## src/rtl/booth_multiplier_radix4.sv

```systemverilog
// Sequential Booth multiplier, WIDTH x WIDTH -> 2*WIDTH, signed or unsigned, start/busy/done handshake.
// Define BOOTH_RADIX4_EN for radix-4 recoding (2 bits/cycle); otherwise radix-2 (1 bit/cycle).
module booth_multiplier_radix4 #(
  parameter int WIDTH = 8
) (
  input  logic                 clk,
  input  logic                 rst,
  input  logic                 start,
  input  logic                 is_signed,
  input  logic [WIDTH-1:0]     multiplicand,
  input  logic [WIDTH-1:0]     multiplier,
  output logic [2*WIDTH-1:0]   product,
  output logic                 busy,
  output logic                 done
);
  localparam int E  = WIDTH + 1;
  localparam int AW = WIDTH + 3;
  localparam int PW = 2 * WIDTH;
`ifdef BOOTH_RADIX4_EN
  localparam int QW = E + (E % 2);
  localparam int K  = QW / 2;
`else
  localparam int QW = E;
  localparam int K  = E;
`endif
  localparam int CW = $clog2(K + 1);

  typedef enum logic [1:0] {IDLE, RUN, DONE} state_t;

  state_t          state_q;
  logic [AW-1:0]   m_q, a_q, a_sum, a_d;
  logic [QW-1:0]   q_q, q_d, q_ext;
  logic            qm1_q, qm1_d;
  logic [E-1:0]    m_ext, q_x;
  logic [CW-1:0]   cnt_q;

  always_comb begin
    m_ext = {is_signed & multiplicand[WIDTH-1], multiplicand};
    q_x   = {is_signed & multiplier[WIDTH-1], multiplier};
    // The extended multiplier is already a correct signed value; pad to QW with its sign.
    q_ext = {QW{q_x[E-1]}};
    q_ext[E-1:0] = q_x;
`ifdef BOOTH_RADIX4_EN
    case ({q_q[1:0], qm1_q})
      3'b001, 3'b010: a_sum = a_q + m_q;
      3'b011:         a_sum = a_q + (m_q << 1);
      3'b100:         a_sum = a_q - (m_q << 1);
      3'b101, 3'b110: a_sum = a_q - m_q;
      default:        a_sum = a_q;
    endcase
    a_d   = {{2{a_sum[AW-1]}}, a_sum[AW-1:2]};
    q_d   = {a_sum[1:0], q_q[QW-1:2]};
    qm1_d = q_q[1];
`else
    case ({q_q[0], qm1_q})
      2'b01:   a_sum = a_q + m_q;
      2'b10:   a_sum = a_q - m_q;
      default: a_sum = a_q;
    endcase
    a_d   = {a_sum[AW-1], a_sum[AW-1:1]};
    q_d   = {a_sum[0], q_q[QW-1:1]};
    qm1_d = q_q[0];
`endif
  end

  always_ff @(posedge clk or posedge rst) begin
    if (rst) begin
      state_q <= IDLE;
      m_q     <= '0;
      a_q     <= '0;
      q_q     <= '0;
      qm1_q   <= 1'b0;
      cnt_q   <= '0;
      product <= '0;
      busy    <= 1'b0;
      done    <= 1'b0;
    end else begin
      case (state_q)
        IDLE, DONE: begin
          done <= 1'b0;
          if (start) begin
            m_q     <= {{2{m_ext[E-1]}}, m_ext};
            a_q     <= '0;
            q_q     <= q_ext;
            qm1_q   <= 1'b0;
            cnt_q   <= '0;
            busy    <= 1'b1;
            state_q <= RUN;
          end else begin
            state_q <= IDLE;
          end
        end
        RUN: begin
          a_q   <= a_d;
          q_q   <= q_d;
          qm1_q <= qm1_d;
          cnt_q <= cnt_q + 1'b1;
          if (cnt_q == CW'(K - 1)) begin
            product <= PW'({a_d, q_d});
            done    <= 1'b1;
            busy    <= 1'b0;
            state_q <= DONE;
          end
        end
        default: state_q <= IDLE;
      endcase
    end
  end
endmodule
```

## config.mk

```make
export PLATFORM = asap7
export DESIGN_NAME = booth_multiplier_radix4
export DESIGN_NICKNAME = d
export VERILOG_FILES = /design/src/rtl/booth_multiplier_radix4.sv
export SDC_FILE = /design/constraint.sdc
export NUM_CORES = 1
export LEC_CHECK = 0
export BUFFER_PORTS_ARGS = -buffer_cell BUFx2_ASAP7_75t_R
export CORE_MARGIN = 2
export CORE_UTILIZATION = 40
export CORNER = BC
export DETAILED_ROUTE_END_ITERATION = 7
export PLACE_DENSITY = 0.72
export SYNTH_ARGS = -nofsm -noshare
export SYNTH_HDL_FRONTEND = slang
export SYNTH_SLANG_ARGS = --single-unit
```

## constraint.sdc

```tcl
# times in ps, capacitances in fF
create_clock -name clk -period 330 [get_ports clk]
set_clock_uncertainty 5 [all_clocks]
set_input_delay 16.5 -clock clk [delete_from_list [all_inputs] [get_ports clk]]
set_output_delay 16.5 -clock clk [all_outputs]
set_load 1 [all_outputs]
```

==> reports/qor.csv, run 1 <==
metric,value,unit
maxSlewViolCount,0,
mostFrequentLayoutCell,BUFx2,
wl_per_cell,1.80,um
synth.avg_cell_area,0.142,um2
antenna_cells,0,
final_cell_mix,"64 x BUFx2, 53 x DFFASRHQNx1, 53 x TIEHIx1",
cp_data_required_time,367,ps
routabilityCongestion,0.549,
cts.htree.levels,2,
cp_max_fo,5,
synth_cells,333,
violations,"negative hold slack, negative setup slack",
dp.cells,494,
grt_max_degree,54,
synthAdderAreaFrac,0.0141,
drt_first_pass_iters,4,
path_class,register to register,
crit_path_max_incr_delay,51,ps
area_delta_synth_final,21.5,%
setup_violations,2,
numPortBuffers,37,
tritoncts,done,
synth_xor_area_frac,0.0609,
crit_arrival,371,ps
maxCapViolCount,0,
crit_chain,AO21x1 > XNOR2x2 > FAx1 > INVx1 > FAx1 > AND3x1 > OA221x2 > OR3x1 > AO222x2 > AND3x1 > OR4x1 > AO32x1,
synth_cell_types,40,
synth_warnings,1,
start_util,0.417,
cp-start-kind,register,
insertion_delay,44,ps
drc_errors,0,
ant_nets,0,
ys_seq_elements,53,
grt_usage,0.0520,
fmax,3.00,GHz
synth-simple-area-share,0.151,
async_flop_share,1.00,
syn-cell-area,47.4,um2
via_per_inst,6.72,
status,"finished, violations left",
vias,3584,
io_pins,38,
yosysSeqAreaShare,0.424,
setup_ws,-3.76,ps
rsz0062_at_grt,yes,
synth-compound-area-share,0.278,
cts_root_buf,BUFx4,
critPathLaunch,m_q[0],
first_global_vias,3215,
cts.sinks,53,
wl,962,um
clkTransAtPathRegs,22,ps
drive_gt1_frac,0.380,
hpwl,698,um
die_h,14.9,um
grt-ovfl-total,0,
dieArea,222,um2
hold_ws,-0.782,ps
min_period_over_period,1.01,
drt_iter0_markers,167,
layout.cells.non_filler,533,
synth_comb_area_leader,compound AO/OA/AOI/OAI gates,
worstHoldPathType,input pin to async pin,
die_w,14.9,um
slew_headroom,0.491,
coreArea,114,um2
synthFlopType,DFFASRHQNx1,
tightest_slew,163,ps
reg2reg_from,m_q[0],
crit_path_end_kind,register,
grt_pass1_wl,1580,um
hold_viol,2,
min_period,334,ps
cts_max_path_buffers,2,
numCtsBuffers,5,
rows,39,
crit_path_top_delay_cell,DFFASRHQNx1,
final_nets,477,
## Yosys cell counts, types with 2 or more instances
library cell,count,area [um2]
FAx1,2,0.408
AOI21x1,8,0.933
AO21x1,38,3.32
OA221x2,2,0.467
OR3x1,8,0.700
AOI221x1,2,0.408
OA33x2,2,0.292
OAI21x1,3,0.350
OR2x2,7,0.612
XOR2x2,8,1.28
INVx1,47,2.06
AO32x1,17,1.98
AND5x1,2,0.233
AO31x2,2,0.467
NAND2x1,17,1.49
AND3x1,10,0.875
OA31x2,2,0.437
OA21x2,23,2.35
MAJx2,2,0.262
NOR2x1,6,0.525
BUFx2,16,1.17
XNOR2x2,10,1.60
DFFASRHQNx1,53,20.1
AO221x1,3,0.437
AO222x2,2,0.350
AND4x1,5,0.510
OAI22x1,2,0.292
AND2x2,19,1.66
OA211x2,4,0.467
## critical path: cells and delay by family (launching register included)
family | cells | cell delay, ps
compound gates | 4 | 110
simple gates | 4 | 86
flops | 1 | 51
fa+ha+maj | 2 | 39
xor+xnor | 1 | 22
buf+inv | 1 | 16
## worst paths after layout
kind	cells after the start	slack, ps	to
max	12	-4	a_q[8]
min	4	-0.8	product[5]
max reg2reg	12	-4	a_q[8]
min reg2reg	1	43	cnt_q[3]
max in group asynchronous	4	269	a_q[7]
min in group clk	4	0.9	q_q[1]
## layout make-up
cell class | count | area [um2]
tie cells | 53 | 2.32
fillers | 552 | 56.1
clock buffers | 6 | 0.744
repair buffers | 80 | 6.07
multi-input cells | 214 | 23.9
well taps | 78 | 2.27
clock inverters | 1 | 0.0729
inverters | 48 | 2.11
flip-flops and latches | 53 | 20.1
## cell families (layout without fill, tap and decap cells)
group,after synthesis,after routing
buf+inv,65,135
flops,53,53
compound gates,114,114
other cells,1,53
fa+ha+maj,4,4
xor+xnor,18,18
simple gates,78,78
## sequential cells by signal (all words and copies together), names as in the netlist
register and cells:
product 16, a_q 10, m_q 9, q_q 9, cnt_q 4, state_q 2
busy 1, done 1, qm1_q 1
## per-stage QoR
| step | hold WS (ps) | area (um2) | worst slack [ps] | TNS, ps | util |
|---|---|---|---|---|---|
| finish | -0.782 | 57.6 | -3.76 | -4.78 | 0.507 |
| global route | 0.443 | 57.6 | -14.0 | -37.0 | 0.507 |
| CTS | 0.565 | 57.3 | -3.09 | -3.09 | 0.504 |
| detailed placement | 28.0 | 54.3 | -0.765 | -0.765 | 0.478 |
| global placement | 27.9 | 54.3 | 4.76 | 0 | 0.478 |
| floorplan | 16.4 | 49.7 | -19.7 | -26.3 | - |
## repair_timing
| action | 4_1_cts | 5_1_grt |
|---|---|---|
| hold buffers | 26 | 1 |
| endpoints found under the setup margin | 2 | 4 |
| pin swaps | 6 | 9 |
| setup buffers | 3 | 2 |
| gates resized for setup | 0 | 1 |
| hold endpoints to repair | 18 | 4 |
## metal layers
layer	global-route usage	vias up	wire length [um]
M1	-	1350	-
M4	0.00978	27	82
M2	0.124	1992	369
M5	0.0141	3	26
M7	0	-	0
M3	0.105	212	480
M6	0	0	3
Power of run 1 is not shown: default switching activity piles up to over one toggle a cycle in this logic, so the estimate is an artifact.
==> inputs of run 2 (changes only) <==
Settings changed: GPL_TIMING_DRIVEN set to 0.
==> run 2 against run 1 <==
The flow finishes with violations (negative setup slack); sequential share of layout area decreased by 1.3 points; wire length rose by 4.1%; utilization grew 1.9 points; first-iteration DRC count fell by 40%; die area stayed put; design area grew 3.8%; setup slack got worse by 7.3 ps; cell count is 4.5% higher.
==> reports/qor.csv, run 2 (synthesized netlist as in run 1, its figures left out) <==
metric,value,unit,change
routed.top_layer,M5,,
tritoncts,done,,
vias,3670,,+2.4%
insertion_delay,46,ps,+2 ps
cts.sinks,53,,unchanged
layout.cells.non_filler,557,,+4.5%
min_period_over_period,1.03,,+0.0222
setup_violations,3,,+1
crit_path_end_kind,register,,
drive_gt1_frac,0.411,,+0.0311
numCtsBuffers,5,,unchanged
dieArea,222,um2,unchanged
grt_usage,0.0542,,+0.00211
mostFrequentLayoutCell,BUFx2,,
via_per_inst,6.59,,-2.0%
routabilityCongestion,0.562,,+2.3%
hold_viol,0,,-2
final_cell_mix,"87 x BUFx2, 53 x DFFASRHQNx1, 53 x TIEHIx1",,
reg_top3,"product x16, a_q x10",,
start_util,0.417,,unchanged
tightest_slew,118,ps,-44.7 ps
maxSlewViolCount,0,,unchanged
design_area,59.8,um2,+3.8%
drc_errors,0,,unchanged
ff2ff_setup_slack,-11,ps,-7 ps
cts_max_path_buffers,2,,unchanged
coreArea,114,um2,unchanged
path_class,register to register,,
m3_length,500,um,+4.2%
numPortBuffers,37,,unchanged
route.m4.wl,86,um,+4.9%
hpwl,746,um,+6.9%
wl,1000,um,+4.1%
cts_root_buf,BUFx4,,
first_global_vias,3372,,+4.9%
setup_ws,-11.1,ps,-7.32 ps
drt_iter0_markers,101,,-40%
rsz0062_at_grt,yes,,
antenna_cells,0,,unchanged
area_delta_synth_final,26.1,%,
status,"finished, violations left",,
dp.cells,502,,+1.6%
cp_data_required_time,367,ps,about the same
maxCapViolCount,0,,unchanged
grt_pass1_wl,1640,um,+4.2%
fmax,2.93,GHz,-2.1%
worstHoldPathType,input pin to register,,
wl_m2,387,um,+4.9%
ant_nets,0,,unchanged
fin_util,0.526,,+0.0195
violations,negative setup slack,,
regMostFlops,product,,
min_period,341,ps,+7.32 ps
cp-start-kind,register,,
grt-ovfl-total,0,,unchanged
cts.htree.levels,2,,unchanged
io_pins,38,,unchanged
clkTransAtPathRegs,26,ps,+3 ps
grt_max_degree,21,,-61%
drt_first_pass_iters,4,,unchanged
hold_ws,0.808,ps,+1.59 ps
wl_per_cell,1.80,um,-0.43%
crit_arrival,378,ps,+7 ps
cp_max_fo,5,,unchanged
rows,39,,unchanged
die_h,14.9,um,unchanged
largest_reg_flops,16,,unchanged
final_nets,500,,+4.8%
die_w,14.9,um,unchanged
slew_headroom,0.631,,+0.140
place_area,55.2,um2,+1.6%
## run 2: final cells by class
type / instances / area [um2]
clock buffer: 5 / 0.510
multi-input combinational: 214 / 23.9
timing repair buffer: 88 / 6.97
tap: 78 / 2.27
buffer: 15 / 1.09
inverter: 48 / 2.11
fill: 571 / 53.9
clock inverter: 3 / 0.525
sequential: 53 / 20.1
tie: 53 / 2.32
## run 2: path summary, 6_finish.rpt
| path | startpoint | end | cells past startpoint |
|---|---|---|---|
| worst min-delay path | multiplicand[5] | m_q[5] | 4 |
| worst max register to register | q_q[0] | a_q[8] | 13 |
| max in group asynchronous | rst | m_q[8] | 5 |
| worst max-delay path | q_q[0] | a_q[8] | 13 |
| worst min register to register | cnt_q[3] | cnt_q[3] | 1 |
| min in group asynchronous | rst | cnt_q[3] | 3 |
## run 2: per-stage QoR
step	worst slack, ps	setup TNS [ps]
3_3_place_gp	-34.8	-97.0
2_1_floorplan	-19.7	-26.3
5_1_grt	-18.7	-40.0
3_5_place_dp	-37.5	-116
6_report	-11.1	-16.6
4_1_cts	-13.7	-21.4
## run 2: worst max-delay path, stage by stage (launching register included)
cell and delay (ps):
DFFASRHQNx1 51, INVx2 10, AO21x1 15, XNOR2x2 23, FAx1 16, INVx1 16
FAx1 23, AND3x1 18, OA221x2 30, OA221x2 30, AO222x2 37, AND3x1 15
OR4x1 25, AO32x1 21
## run 2: what timing repair did
| item | in CTS | in global routing |
|---|---|---|
| setup buffers | 10 | 4 |
| gates cloned | 0 | 0 |
| pin swaps | 7 | 8 |
| resized for setup | 3 | 0 |
| hold buffers | 33 | 2 |
| setup endpoints to repair | 6 | 5 |
| endpoints found under the hold margin | 34 | 2 |
## run 2: metal layers
metal | track usage | up-vias
M7 | 0 | -
M6 | 0 | 0
M5 | 0.0136 | 0
M4 | 0.0105 | 26
M3 | 0.110 | 198
M2 | 0.129 | 2049
M1 | - | 1397
Power of run 2 is left out for the same reason.
==> inputs of run 3 (changes only) <==
Settings changed: CORE_MARGIN 2 to 1, CORE_UTILIZATION 40 to 50, PLACE_DENSITY 0.72 to 0.84.
==> run 3 against run 2 <==
The run still ends with negative setup slack unresolved; global-route usage up 3.4 points; hold slack gained 1.7 ps; register-to-register slack lost 3 ps.
==> reports/qor.csv, run 3 (synthesized netlist as in run 1, its figures left out) <==
metric,value,unit,change
cp-start-kind,register,,
maxSlewViolCount,0,,unchanged
insertion_delay,45,ps,about the same
drc_errors,0,,unchanged
via_per_inst,6.80,,+3.3%
cp_data_required_time,366,ps,about the same
final_nets,497,,-0.60%
maxCapViolCount,0,,unchanged
cts.htree.levels,2,,unchanged
crit_arrival,381,ps,+3 ps
min_period,344,ps,+3.40 ps
antenna_cells,0,,unchanged
clkTransAtPathRegs,39,ps,+13 ps
multiInputGateArea,23.9,um2,unchanged
min_period_over_period,1.04,,+0.0103
rsz0062_at_grt,yes,,
status,"finished, violations left",,
drt_first_pass_iters,4,,unchanged
cts.sinks,53,,unchanged
vias,3715,,+1.2%
cp_num_buf_inv,1,,-1
rows,35,,-10%
numPortBuffers,37,,unchanged
setup_ws,-14.5,ps,-3.40 ps
grt_max_degree,22,,+4.8%
wl,974,um,-2.7%
tritoncts,done,,
largest_reg_flops,16,,unchanged
routabilityCongestion,0.558,,-0.59%
mostFrequentLayoutCell,BUFx2,,
area_delta_synth_final,24.3,%,
seqCellArea,20.1,um2,unchanged
final_cell_mix,"90 x BUFx2, 53 x DFFASRHQNx1, 53 x TIEHIx1",,
start_util,0.519,,+0.102
worstHoldPathType,input pin to register,,
tightest_slew,134,ps,+16.0 ps
fmax,2.90,GHz,-0.99%
setup_violations,3,,unchanged
slew_headroom,0.581,,-0.0500
die_w,11.7,um,-21%
cts_root_buf,BUFx2,,
drive_gt1_frac,0.408,,-0.00371
reg_top3,"product x16, a_q x10",,
regMostFlops,product,,
hold_viol,0,,unchanged
ant_nets,0,,unchanged
crit_chain,AO21x1 > XNOR2x2 > FAx1 > INVx1 > FAx1 > AND3x1 > OA221x2 > OA221x2 > AO222x2 > AND3x1 > OR4x1 > AO32x1,,
grt_usage,0.0886,,+0.0344
crit_path_max_incr_delay,59,ps,+8 ps
fillCellCount,417,,-27%
die_h,11.7,um,-21%
cp_max_fo,5,,unchanged
coreArea,91.3,um2,-20%
cts_max_path_buffers,2,,unchanged
crit_path_end_kind,register,,
first_global_vias,3368,,-0.12%
grt_pass1_wl,1600,um,-2.7%
cp_top_family,compound AO/OA/AOI/OAI gates,,
crit_path_top_delay_cell,DFFASRHQNx1,,
path_class,register to register,,
dieArea,138,um2,-38%
drt_iter0_markers,59,,-42%
numCtsBuffers,5,,unchanged
hpwl,708,um,-5.1%
grt-ovfl-total,0,,unchanged
violations,negative setup slack,,
wl_per_cell,1.78,um,-0.74%
hold_ws,2.46,ps,+1.65 ps
io_pins,38,,unchanged
## run 3: layout make-up
| cell class | instances | share of cell area |
|---|---|---|
| Tie cell | 53 | 0.0393 |
| Tap cell | 70 | 0.0346 |
| Buffer | 15 | 0.0185 |
| Clock buffer | 6 | 0.00915 |
| Sequential cell | 53 | 0.341 |
| Inverter | 48 | 0.0358 |
| Clock inverter | 2 | 0.00346 |
| Timing Repair Buffer | 85 | 0.113 |
| Multi-Input combinational cell | 214 | 0.406 |
## run 3: timing repair
action	CTS	global route
resized for setup	3	0
hold buffers	31	2
pin swaps	10	5
hold endpoints to repair	38	2
setup buffers	11	2
endpoints found under the setup margin	6	6
gates cloned	0	0
## run 3: stage by stage
stage	util	setup TNS [ps]	cells	worst slack [ps]	cell area, um2
finish	0.646	-24.4	546	-14.5	59.0
global route	0.646	-69.7	546	-23.6	59.0
CTS	0.644	-19.5	543	-13.1	58.8
detailed placement	0.600	-99.7	494	-35.4	54.9
global placement	0.596	-94.3	492	-34.3	54.4
floorplan	-	-26.3	385	-19.7	49.7
## run 3: worst reg2reg max path, delay by kind of cell, from the launching register on
family / cells / stage delay, ps
AO/OA/AOI/OAI: 5 / 140
XOR/XNOR: 1 / 22
adder cells (fa/ha/maj): 2 / 39
buffers and inverters: 1 / 16
flip-flops: 1 / 59
AND/OR/NAND/NOR: 3 / 60
## run 3: path summary, 6_finish.rpt
kind / from / to / slack (ps) / depth (start not counted)
setup / recovery: m_q[0] / a_q[8] / -14 / 12
hold / removal: is_signed / m_q[8] / 2 / 4
setup reg to reg: m_q[0] / a_q[8] / -14 / 12
hold reg to reg: product[14] / product[14] / 41 / 1
max in group asynchronous: rst / m_q[3] / 219 / 5
min in group asynchronous: rst / product[5] / 3 / 3
## run 3: layer usage
metal	share of wire	wire length, um	GRT usage
M6	0	0	0
M5	0.031	30	0.0233
M7	0	0	0
M4	0.13	130	0.0199
M3	0.51	493	0.181
M2	0.33	320	0.209
Power of run 3 is left out for the same reason.
